## config.mk

```make
export PLATFORM = asap7
export DESIGN_NAME = double_shift_left_seq
export DESIGN_NICKNAME = d
export VERILOG_FILES = /design/src/rtl/double_shift_left_seq.sv
export SDC_FILE = /design/constraint.sdc
export NUM_CORES = 1
export LEC_CHECK = 0
export BUFFER_PORTS_ARGS = -buffer_cell BUFx2_ASAP7_75t_R
export CORE_ASPECT_RATIO = 0.7
export CORE_UTILIZATION = 60
export CORNER = BC
export CTS_CLUSTER_DIAMETER = 5
export CTS_CLUSTER_SIZE = 40
export DETAILED_ROUTE_END_ITERATION = 12
export GPL_ROUTABILITY_DRIVEN = 0
export PLACE_DENSITY = 0.83
export REMOVE_ABC_BUFFERS = 1
export SKIP_LAST_GASP = 1
export SLEW_MARGIN = 40
export SYNTH_ARGS = -nofsm -noshare
export SYNTH_HDL_FRONTEND = slang
export SYNTH_SLANG_ARGS = --single-unit
```

## constraint.sdc

```tcl
# times in ps, capacitances in fF
create_clock -name clk -period 650 [get_ports clk]
set_clock_uncertainty 20 [all_clocks]
set_input_delay 195 -clock clk [delete_from_list [all_inputs] [get_ports clk]]
set_output_delay 195 -clock clk [all_outputs]
set_load 5 [all_outputs]
```

## src/rtl/double_shift_left_seq.sv

```systemverilog
`default_nettype none
// ============================================================================
//  Module      : double_shift_left_seq
//  Description : Multi-cycle 64-bit double shift left.
//                y = upper WIDTH bits of ({a,b} << sa).
//                The shift runs as a log-step sequence, one stage per
//                clock (16, 8, 4, 2, 1), with a start/busy/done handshake.
//  Revision    : 1.0 - initial release
// ============================================================================
//
//  Bit numbering note: the VCPU-32 documentation numbers bit 0 as the MSB.
//  This RTL uses conventional [WIDTH-1:0] vectors, so architectural bit 0
//  is vector bit WIDTH-1 here. The register slice the architecture calls
//  [0:WIDTH-1] is therefore r_shreg[2*WIDTH-1:WIDTH].
//
//  Timing (start sampled at edge E0):
//    E1..E5  one shift stage per edge, MSB of sa first
//    E5      y loaded, done/busy high during the following cycle
//    E6      back to IDLE, or straight into a new operation if start is
//            high at E6, which gives a sustained 6-cycle throughput
// ============================================================================

module double_shift_left_seq #(
    parameter int WIDTH = 32,
    parameter int SA_W  = 5
) (
    input  logic             clk,
    input  logic             rst,
    input  logic             start,
    input  logic [WIDTH-1:0] a,
    input  logic [WIDTH-1:0] b,
    input  logic [SA_W-1:0]  sa,
    output logic [WIDTH-1:0] y,
    output logic             busy,
    output logic             done
);

    // ------------------------------------------------------------------
    // Constants
    // ------------------------------------------------------------------
    localparam int DW    = 2 * WIDTH;
    localparam int CNT_W = (SA_W > 1) ? $clog2(SA_W) : 1;

    localparam logic [CNT_W-1:0] c_cnt_init = CNT_W'(SA_W - 1);
    localparam logic [CNT_W-1:0] c_cnt_last = '0;
    localparam logic [CNT_W-1:0] c_cnt_one  = CNT_W'(1);

    // ------------------------------------------------------------------
    // State encoding
    // ------------------------------------------------------------------
    typedef enum logic [1:0] {
        ST_IDLE  = 2'd0,
        ST_SHIFT = 2'd1,
        ST_DONE  = 2'd2
    } state_t;

    // ------------------------------------------------------------------
    // Registers
    // ------------------------------------------------------------------
    state_t           r_state;
    logic [DW-1:0]    r_shreg;   // {a,b} being shifted
    logic [SA_W-1:0]  r_sa;      // latched shift amount
    logic [CNT_W-1:0] r_cnt;     // index of the sa bit processed next
    logic [WIDTH-1:0] r_y;
    logic             r_busy;
    logic             r_done;

    // ------------------------------------------------------------------
    // Combinational wires
    // ------------------------------------------------------------------
    logic [DW-1:0]    w_stage [SA_W];   // candidate result of each stage
    logic [DW-1:0]    w_next;           // register value after this edge
    logic             w_accept;         // start is taken on this edge
    logic             w_last;           // this edge processes sa bit 0

    // Each stage k either shifts by 2^k or holds, depending on sa bit k.
    // Only the stage selected by the counter is used on a given edge.
    generate
        for (genvar k = 0; k < SA_W; k++) begin : g_stage
            assign w_stage[k] = r_sa[k] ? (r_shreg << (1 << k)) : r_shreg;
        end
    endgenerate

    // Select the stage addressed by the step counter.
    always_comb begin
        w_next = r_shreg;
        for (int k = 0; k < SA_W; k++) begin
            if (r_cnt == CNT_W'(k)) begin
                w_next = w_stage[k];
            end
        end
    end

    // A new request is accepted from IDLE, or from DONE so that a held
    // start chains directly into the next operation at the 6-cycle mark.
    assign w_accept = start && ((r_state == ST_IDLE) || (r_state == ST_DONE));
    assign w_last   = (r_cnt == c_cnt_last);

    // Sequencer: operand capture, one shift stage per clock, result load.
    always_ff @(posedge clk) begin
        if (rst) begin
            r_state <= ST_IDLE;
            r_shreg <= '0;
            r_sa    <= '0;
            r_cnt   <= '0;
            r_y     <= '0;
            r_busy  <= 1'b0;
            r_done  <= 1'b0;
        end else begin
            r_done <= 1'b0;
            case (r_state)
                ST_IDLE: begin
                    if (w_accept) begin
                        r_shreg <= {a, b};
                        r_sa    <= sa;
                        r_cnt   <= c_cnt_init;
                        r_busy  <= 1'b1;
                        r_state <= ST_SHIFT;
                    end
                end

                ST_SHIFT: begin
                    r_shreg <= w_next;
                    r_cnt   <= r_cnt - c_cnt_one;
                    if (w_last) begin
                        r_y     <= w_next[DW-1:WIDTH];
                        r_done  <= 1'b1;
                        r_state <= ST_DONE;
                    end
                end

                ST_DONE: begin
                    if (w_accept) begin
                        r_shreg <= {a, b};
                        r_sa    <= sa;
                        r_cnt   <= c_cnt_init;
                        r_busy  <= 1'b1;
                        r_state <= ST_SHIFT;
                    end else begin
                        r_busy  <= 1'b0;
                        r_state <= ST_IDLE;
                    end
                end

                default: begin
                    r_busy  <= 1'b0;
                    r_state <= ST_IDLE;
                end
            endcase
        end
    end

    // ------------------------------------------------------------------
    // Outputs
    // ------------------------------------------------------------------
    assign y    = r_y;
    assign busy = r_busy;
    assign done = r_done;

endmodule

`default_nettype wire

```

==> impl_metrics.ini, run 1 <==
[outcome]
status = completed

[finish]
finish.net_count = 1184
mostFrequentLayoutCells = AO21x1_ASAP7_75t_R, AND2x2_ASAP7_75t_R, DFFHQNx1_ASAP7_75t_R
layout_commonest_cell = AO21x1_ASAP7_75t_R
share_of_layout_cells_above_drive_strength_1_pct = 43.8
synthToLayoutAreaGrowth_pct = 3.08
antenna_cells_inserted = 0

[timing]
final_min_period_over_clock_period_pct = 64.9
timing_worst_slew_pin_value_ps = 179
max_freq_ghz = 2.37
finalSetupViolations = 0
final_period_minus_worst_setup_slack_ps = 422
timing.final.hold_violations = 0
grt_setup_unrepaired = no
setup_slack_ps = 228
timing.final.max_slew_violations = 0
setup-tns-final_ps = 0
slew_headroom_pct = 44.0

[power_and_ir_drop]
cellPowerDensity_nw_per_um2 = 6320
fin_total_pwr_mw = 0.847
power.leakage_nw = 85.7
vdd.ir_drop.worst_uv = 2140

[detailed_routing]
vias = 11000
dr_iter_0_viols = 438
final_antenna_net_count = 0
totalWireLength_mm = 3.27
drc = 0
routedWlPerCell_um = 2.71
drt_pre_antenna_iters = 4
post_drt_via_cell_ratio = 9.15

[worst_hold_path]
hold_path_depth = 1
hold_path_end = y[19]
worstHoldPathType = flip-flop to flip-flop
min_from = y[19]

[logic_synthesis]
synthCells = 1117
synth.avg_cell_area_um2 = 0.116
yosys_register_bits = 108
synth-main-ff-cell = DFFHQNx1_ASAP7_75t_R
yosysUniqueCellTypes = 34
synth.yosys.seq_area_share_pct = 24.2
yosys_warnings = 1
synthesis.area_um2 = 130
async_flop_share_pct = 0

[critical_path]
path_class = primary input to flip-flop
regToRegStartpoint = r_cnt[2]
endpoint_of_the_worst_register_to_register_path = y[29]
worst-path-max-fanout = 20
crit_required_ps = 671
reg2reg_setup_slack_ps = 256
ff2ff_path_depth = 7
critical_path_arrival_ps = 442
startpoint_type = primary input
worstSetupEndpointType = flip-flop

[die]
pin_count = 106
horizontal_die_dimension_um = 19.6
floorplan.core_area_um2 = 213
initial_utilization_pct = 61.0
fp.dieArea_um2 = 281
die-height_um = 14.3
rows = 45

[clocking]
clk_pin_slew_ps = 26
cts.root.buffer_cell = BUFx4_ASAP7_75t_R
cts_htree_levels = 3
cts_made_buffers = 9
post-cts-setup-buffer-count = 0
cts_max_path_buffers = 2
post_cts_resize_count = 0
cts_hold_buffers = 0
cts_tree = done
tritoncts_num_sinks = 108
clock_latency_ps = 53

[global_routing]
wire_length_of_the_first_global_routing_pass_mm = 5.03
residual_overflow_from_global_routing = 0
groute.usage.overall_pct = 13.8
grt_max_degree = 58
first_global_vias = 9412

[job]
cap_violations = 0

[place]
pre_cts_slack_ps = 182
buffer_ports.inserted = 105
detailed_place_hpwl_mm = 2.14
[how the worst max path moves through the flow]
| stage | from | to | slack, ps |
|---|---|---|---|
| after global placement | rst | y[5] | 187 |
| after CTS | rst | y[2] | 238 |
| after detailed placement | rst | y[5] | 182 |
| after floorplan | rst | y[0] | 215 |
| after global routing | rst | y[2] | 223 |
| final | rst | y[2] | 228 |
[critical path: stages]
cell and delay (ps):
BUFx2_ASAP7_75t_R 12, INVx1_ASAP7_75t_R 42, NAND2x1_ASAP7_75t_R 36, OR3x1_ASAP7_75t_R 69, BUFx3_ASAP7_75t_R 40, OAI22x1_ASAP7_75t_R 21
[report_power, final]
part / switching (mW) / internal, mW
combinational: 0.166 / 0.188
clock: 0.0977 / 0.0620
sequential: 0.0498 / 0.284
total: 0.314 / 0.533
[sequential cells by signal, indices dropped and copies added (netlist names)]
| name | count |
|---|---|
| r_cnt | 3 |
| r_sa | 5 |
| r_shreg | 64 |
| y | 32 |
| busy | 1 |
| done | 1 |
| r_state | 2 |
[per-layer routing]
| metal | routed length [um] | vias to the layer above | global-route usage (%) |
|---|---|---|---|
| M4 | 612 | 79 | 4.61 |
| M3 | 1380 | 1201 | 23.7 |
| M1 | - | 4033 | - |
| M7 | 0 | - | 0 |
| M2 | 1220 | 5726 | 37.1 |
| M6 | 1 | 0 | 0 |
| M5 | 61 | 2 | 2.14 |
[metrics by stage]
stage | util (%) | instance area, um2 | hold slack (ps) | cells
2_1_floorplan | - | 119 | 14.4 | 980
3_5_place_dp | 61.2 | 130 | 15.5 | 1184
6_report | 62.9 | 134 | 16.5 | 1207
5_1_grt | 62.9 | 134 | 17.2 | 1207
3_3_place_gp | 61.0 | 130 | 15.4 | 1182
4_1_cts | 62.4 | 133 | 16.3 | 1200
[Yosys cell counts, types with 3 or more instances]
cell / n / share of area [%]
OA21x2_ASAP7_75t_R: 70 / 5.5
DFFHQNx1_ASAP7_75t_R: 108 / 24
OAI22x1_ASAP7_75t_R: 56 / 6.3
BUFx3_ASAP7_75t_R: 7 / 0.47
NAND2x2_ASAP7_75t_R: 3 / 0.34
BUFx2_ASAP7_75t_R: 121 / 6.8
AOI211x1_ASAP7_75t_R: 6 / 0.81
AO21x1_ASAP7_75t_R: 221 / 15
BUFx6f_ASAP7_75t_R: 7 / 0.78
OA222x2_ASAP7_75t_R: 37 / 5.0
AO32x1_ASAP7_75t_R: 10 / 0.90
NOR2x1_ASAP7_75t_R: 10 / 0.67
OAI21x1_ASAP7_75t_R: 11 / 0.99
OR2x2_ASAP7_75t_R: 14 / 0.94
OA211x2_ASAP7_75t_R: 41 / 3.7
AO221x1_ASAP7_75t_R: 5 / 0.56
AO22x1_ASAP7_75t_R: 21 / 2.1
AND2x2_ASAP7_75t_R: 129 / 8.7
AO32x2_ASAP7_75t_R: 6 / 0.61
AO22x2_ASAP7_75t_R: 4 / 0.45
AOI21x1_ASAP7_75t_R: 25 / 2.2
NAND2x1_ASAP7_75t_R: 51 / 3.4
OR3x1_ASAP7_75t_R: 21 / 1.4
INVx1_ASAP7_75t_R: 81 / 2.7
OA22x2_ASAP7_75t_R: 40 / 4.5
[cell type report]
cell class	count	area, um2
inverter	82	3.66
multi-input combinational	790	84.1
clock buffer	10	1.36
clock inverter	6	1.24
timing repair buffer	121	9.58
sequential	108	31.5
fill	1121	79.1
tap	90	2.62
[cell families (layout without fill, tap and decap cells)]
kind of cell / Yosys count / after routing / synth area share (%)
AOI/OAI and AO/OA: 554 / 554 / 48.5
DFF: 108 / 108 / 24.2
and+or+nand+nor: 236 / 236 / 16.1
buffers and inverters: 219 / 219 / 11.1
No activity file was read; power rests on OpenSTA's default activity.
==> run 2, diff against run 1 <==
--- a/config.mk
+++ b/config.mk
@@ -7,13 +7,13 @@
 export LEC_CHECK = 0
 export BUFFER_PORTS_ARGS = -buffer_cell BUFx2_ASAP7_75t_R
 export CORE_ASPECT_RATIO = 0.7
-export CORE_UTILIZATION = 60
+export CORE_UTILIZATION = 55
 export CORNER = BC
 export CTS_CLUSTER_DIAMETER = 5
 export CTS_CLUSTER_SIZE = 40
 export DETAILED_ROUTE_END_ITERATION = 12
 export GPL_ROUTABILITY_DRIVEN = 0
-export PLACE_DENSITY = 0.83
+export PLACE_DENSITY = 0.8
 export REMOVE_ABC_BUFFERS = 1
 export SKIP_LAST_GASP = 1
 export SLEW_MARGIN = 40
==> constraint.sdc (replaced) <==
# times in ps, capacitances in fF
create_clock -name clk -period 380 [get_ports clk]
set_clock_uncertainty 20 [all_clocks]
set_input_delay 114 -clock clk [delete_from_list [all_inputs] [get_ports clk]]
set_output_delay 114 -clock clk [all_outputs]
set_load 5 [all_outputs]
==> impl_metrics.ini, run 2 (synthesis results as in run 1) <==
[outcome]
status = completed

[die]
initial_utilization_pct = 56.0
rows = 47
die-height_um = 14.9
pin_count = 106
horizontal_die_dimension_um = 20.4
fp.dieArea_um2 = 303
floorplan.core_area_um2 = 232

[clocking]
clk_pin_slew_ps = 24
tritoncts_num_sinks = 108
cts.root.buffer_cell = BUFx4_ASAP7_75t_R
clock_latency_ps = 53
cts_max_path_buffers = 2
cts_tree = done
cts_hold_buffers = 0
post-cts-setup-buffer-count = 0
post_cts_resize_count = 0
cts_made_buffers = 9
cts_htree_levels = 3

[finish]
synthToLayoutAreaGrowth_pct = 3.07
finish.net_count = 1195
multi_input_area_um2 = 84.1
layout_commonest_cell = AO21x1_ASAP7_75t_R
fin_util_pct = 57.7
mostFrequentLayoutCells = AO21x1_ASAP7_75t_R, AND2x2_ASAP7_75t_R, DFFHQNx1_ASAP7_75t_R
final.fill_count = 1203
antenna_cells_inserted = 0
layoutNonFillerInstCount = 1222
share_of_layout_cells_above_drive_strength_1_pct = 44.1
area.sequential_um2 = 31.5
flip_flop_count_of_the_largest_register_after_layout = 64
largest_register = r_shreg

[detailed_routing]
wl_m3_mm = 1.44
drt_pre_antenna_iters = 5
totalWireLength_mm = 3.38
final_antenna_net_count = 0
route.m4.wl_um = 610
dr_iter_0_viols = 389
routedWlPerCell_um = 2.77
drc = 0
post_drt_via_cell_ratio = 9.09
vias = 11100
highest_layer = M6
route.layer.m2.wl_mm = 1.27

[power_and_ir_drop]
cellPowerDensity_nw_per_um2 = 10800
power.leakage_nw = 86.1
vdd.ir_drop.worst_uv = 4040

[critical_path]
crit_slowest_cell = DFFHQNx1_ASAP7_75t_R
worst-path-max-fanout = 33
worstSetupEndpointType = flip-flop
path_delay_family = simple AND/OR/NAND/NOR gates
regToRegStartpoint = r_cnt[0]
startpoint_type = flip-flop
crit_required_ps = 400
critical_path_arrival_ps = 334
crit_path_max_incr_delay_ps = 70
timing.critical_path.cells = NAND2x2, OR2x2, BUFx3, NAND2x1, AO221x1, OA211x2, OAI22x1
worst-path-buf-inv = 1
critical_path.startpoint = r_cnt[0]
path_class = flip-flop to flip-flop

[timing]
grt_setup_unrepaired = no
finalSetupViolations = 0
timing_worst_slew_pin_value_ps = 157
final_min_period_over_clock_period_pct = 82.6
setup-tns-final_ps = 0
final_period_minus_worst_setup_slack_ps = 314
setup_slack_ps = 66.0
holdWs_ps = 16.2
slew_headroom_pct = 50.9
timing.final.max_slew_violations = 0
max_freq_ghz = 3.18
timing.final.hold_violations = 0

[global_routing]
residual_overflow_from_global_routing = 0
grt_max_degree = 58
wire_length_of_the_first_global_routing_pass_mm = 5.13
first_global_vias = 9391
groute.usage.overall_pct = 13.1

[place]
buffer_ports.inserted = 105
numPlacedInstances = 1206
pre_cts_slack_ps = 81.4
detailed_place_hpwl_mm = 2.23

[worst_hold_path]
min_from = y[19]
worstHoldPathType = flip-flop to flip-flop

[job]
cap_violations = 0
## run 2: cell count changes in the layout (fill, tap and decap cells not counted), moves of 2 or more
cell / delta
INVx1_ASAP7_75t_R: +3
INVx3_ASAP7_75t_R: -2
INVx2_ASAP7_75t_R: -3
CKINVDCx5p33_ASAP7_75t_R: -2
BUFx6f_ASAP7_75t_R: -6
BUFx12_ASAP7_75t_R: +2
BUFx3_ASAP7_75t_R: +17
## run 2: final cells by class
cell class                      count  area share (%)
Inverter                           82            2.70
Multi-Input combinational cell    790            62.8
Tap cell                           94            2.04
Timing Repair Buffer              132            7.60
Clock inverter                      3           0.239
Clock buffer                       13            1.17
Sequential cell                   108            23.5
## run 2: path summary, 6_finish.rpt
path,endpoint,slack (ps),cells after the start
max,y[27],66,7
min,y[19],16,1
min reg2reg,y[19],16,1
max reg2reg,y[27],66,7
## run 2: power breakdown
group	switching [mW]	internal, mW
sequential	0.0779	0.485
combinational	0.293	0.320
clock	0.157	0.109
## run 2: metal layers
layer	track usage [%]	up-vias
M5	1.86	4
M1	-	4055
M6	0	0
M2	35.2	5808
M3	22.6	1165
M7	0	-
M4	4.62	78
## run 2: through the flow
step / area [um2] / power [mW]
after floorplan: 119 / 1.07
after global placement: 132 / 1.17
after detailed placement: 132 / 1.18
after CTS: 134 / 1.43
after global routing: 134 / 1.48
final: 134 / 1.44
==> run 3, diff against run 2 <==
--- a/config.mk
+++ b/config.mk
@@ -7,13 +7,13 @@
 export LEC_CHECK = 0
 export BUFFER_PORTS_ARGS = -buffer_cell BUFx2_ASAP7_75t_R
 export CORE_ASPECT_RATIO = 0.7
-export CORE_UTILIZATION = 55
+export CORE_UTILIZATION = 60
 export CORNER = BC
 export CTS_CLUSTER_DIAMETER = 5
 export CTS_CLUSTER_SIZE = 40
 export DETAILED_ROUTE_END_ITERATION = 12
 export GPL_ROUTABILITY_DRIVEN = 0
-export PLACE_DENSITY = 0.8
+export PLACE_DENSITY = 0.83
 export REMOVE_ABC_BUFFERS = 1
 export SKIP_LAST_GASP = 1
 export SLEW_MARGIN = 40
==> constraint.sdc (replaced) <==
# times in ps, capacitances in fF
create_clock -name clk -period 330 [get_ports clk]
set_clock_uncertainty 20 [all_clocks]
set_input_delay 99 -clock clk [delete_from_list [all_inputs] [get_ports clk]]
set_output_delay 99 -clock clk [all_outputs]
set_load 5 [all_outputs]
==> impl_metrics.ini, run 3 (synthesis results as in run 1) <==
[outcome]
status = completed

[timing]
setup-tns-final_ps = 0
timing.final.max_slew_violations = 0
grt_setup_unrepaired = no
timing.final.hold_violations = 0
slew_headroom_pct = 54.2
finalSetupViolations = 0
final_period_minus_worst_setup_slack_ps = 306
setup_slack_ps = 24.1
holdWs_ps = 16.1
max_freq_ghz = 3.27
final_min_period_over_clock_period_pct = 92.7
timing_worst_slew_pin_value_ps = 146

[clocking]
cts_tree = done
clk_pin_slew_ps = 25
clock_latency_ps = 53
cts.root.buffer_cell = BUFx4_ASAP7_75t_R
cts_made_buffers = 9
cts_max_path_buffers = 2
post-cts-setup-buffer-count = 0
cts_hold_buffers = 0
cts_htree_levels = 3
tritoncts_num_sinks = 108
post_cts_resize_count = 0

[die]
initial_utilization_pct = 61.0
horizontal_die_dimension_um = 19.6
die-height_um = 14.3
rows = 45
pin_count = 106
fp.dieArea_um2 = 281
floorplan.core_area_um2 = 213

[job]
cap_violations = 0

[worst_hold_path]
worstHoldPathType = flip-flop to flip-flop
min_from = y[19]

[power_and_ir_drop]
power.leakage_nw = 87.4
fin_total_pwr_mw = 1.71
vdd.ir_drop.worst_uv = 4520
cellPowerDensity_nw_per_um2 = 12600

[place]
numPlacedInstances = 1208
pre_cts_slack_ps = 42.7
place_area_um2 = 133
buffer_ports.inserted = 105
detailed_place_hpwl_mm = 2.23

[finish]
final.fill_count = 1102
largest_register = r_shreg
layout_commonest_cell = AO21x1_ASAP7_75t_R
fin_util_pct = 63.6
finish.instance_area_um2 = 136
layoutNonFillerInstCount = 1224
finish.net_count = 1201
synthToLayoutAreaGrowth_pct = 4.19
antenna_cells_inserted = 0
share_of_layout_cells_above_drive_strength_1_pct = 44.4
flip_flop_count_of_the_largest_register_after_layout = 64
mostFrequentLayoutCells = AO21x1_ASAP7_75t_R, AND2x2_ASAP7_75t_R, DFFHQNx1_ASAP7_75t_R

[global_routing]
first_global_vias = 9489
groute.usage.overall_pct = 14.1
grt_max_degree = 58
wire_length_of_the_first_global_routing_pass_mm = 5.14
residual_overflow_from_global_routing = 0

[critical_path]
ff2ff_path_depth = 7
critical_path.startpoint = r_cnt[2]
reg2reg_setup_slack_ps = 24
worst-path-max-fanout = 22
regToRegStartpoint = r_cnt[2]
worstSetupEndpointType = flip-flop
endpoint_of_the_worst_register_to_register_path = r_shreg[9]
path_class = flip-flop to flip-flop
crit_required_ps = 349
crit_end = r_shreg[9]
startpoint_type = flip-flop
critical_path_arrival_ps = 325

[detailed_routing]
final_antenna_net_count = 0
route.layer.m2.wl_mm = 1.22
totalWireLength_mm = 3.36
route.m4.wl_um = 644
routedWlPerCell_um = 2.75
post_drt_via_cell_ratio = 9.12
drc = 0
dr_iter_0_viols = 423
wl_m3_mm = 1.43
vias = 11200
drt_pre_antenna_iters = 4
-- run 3: metal layers --
layer | vias to the layer above | GRT usage [%] | share of wire [%]
M1 | 4067 | - | -
M2 | 5796 | 37.0 | 36
M3 | 1217 | 24.6 | 43
M5 | 0 | 2.14 | 1.8
M6 | 0 | 0 | 0
M4 | 86 | 5.40 | 19
M7 | - | 0 | 0
-- run 3: worst min path at each step --
| stage | end | slack [ps] | cells past startpoint |
|---|---|---|---|
| finish | y[19] | 16 | 1 |
| global route | y[22] | 17 | 1 |
| CTS | y[18] | 16 | 1 |
| detailed placement | y[18] | 15 | 1 |
| global placement | y[30] | 15 | 1 |
| floorplan | y[0] | 14 | 1 |
-- run 3: layout make-up --
cell class | count | area [um2] | area share (%)
tap | 90 | 2.62 | 1.94
clock buffer | 13 | 1.94 | 1.43
clock inverter | 3 | 0.773 | 0.570
timing repair buffer | 138 | 10.9 | 8.08
inverter | 82 | 3.62 | 2.67
sequential | 108 | 31.5 | 23.2
multi-input combinational | 790 | 84.1 | 62.1
-- run 3: report_power, final --
group / internal, mW / switching [mW]
Sequential: 0.559 / 0.0939
Combinational: 0.371 / 0.335
Clock: 0.164 / 0.186
Total: 1.09 / 0.615
-- run 3: critical path, cell delays in order (launching register included) --
cell	delay, ps
DFFHQNx1_ASAP7_75t_R	67
INVx3_ASAP7_75t_R	28
OR3x1_ASAP7_75t_R	45
BUFx3_ASAP7_75t_R	33
OA222x2_ASAP7_75t_R	33
OA211x2_ASAP7_75t_R	26
AO21x1_ASAP7_75t_R	18
OAI22x1_ASAP7_75t_R	11
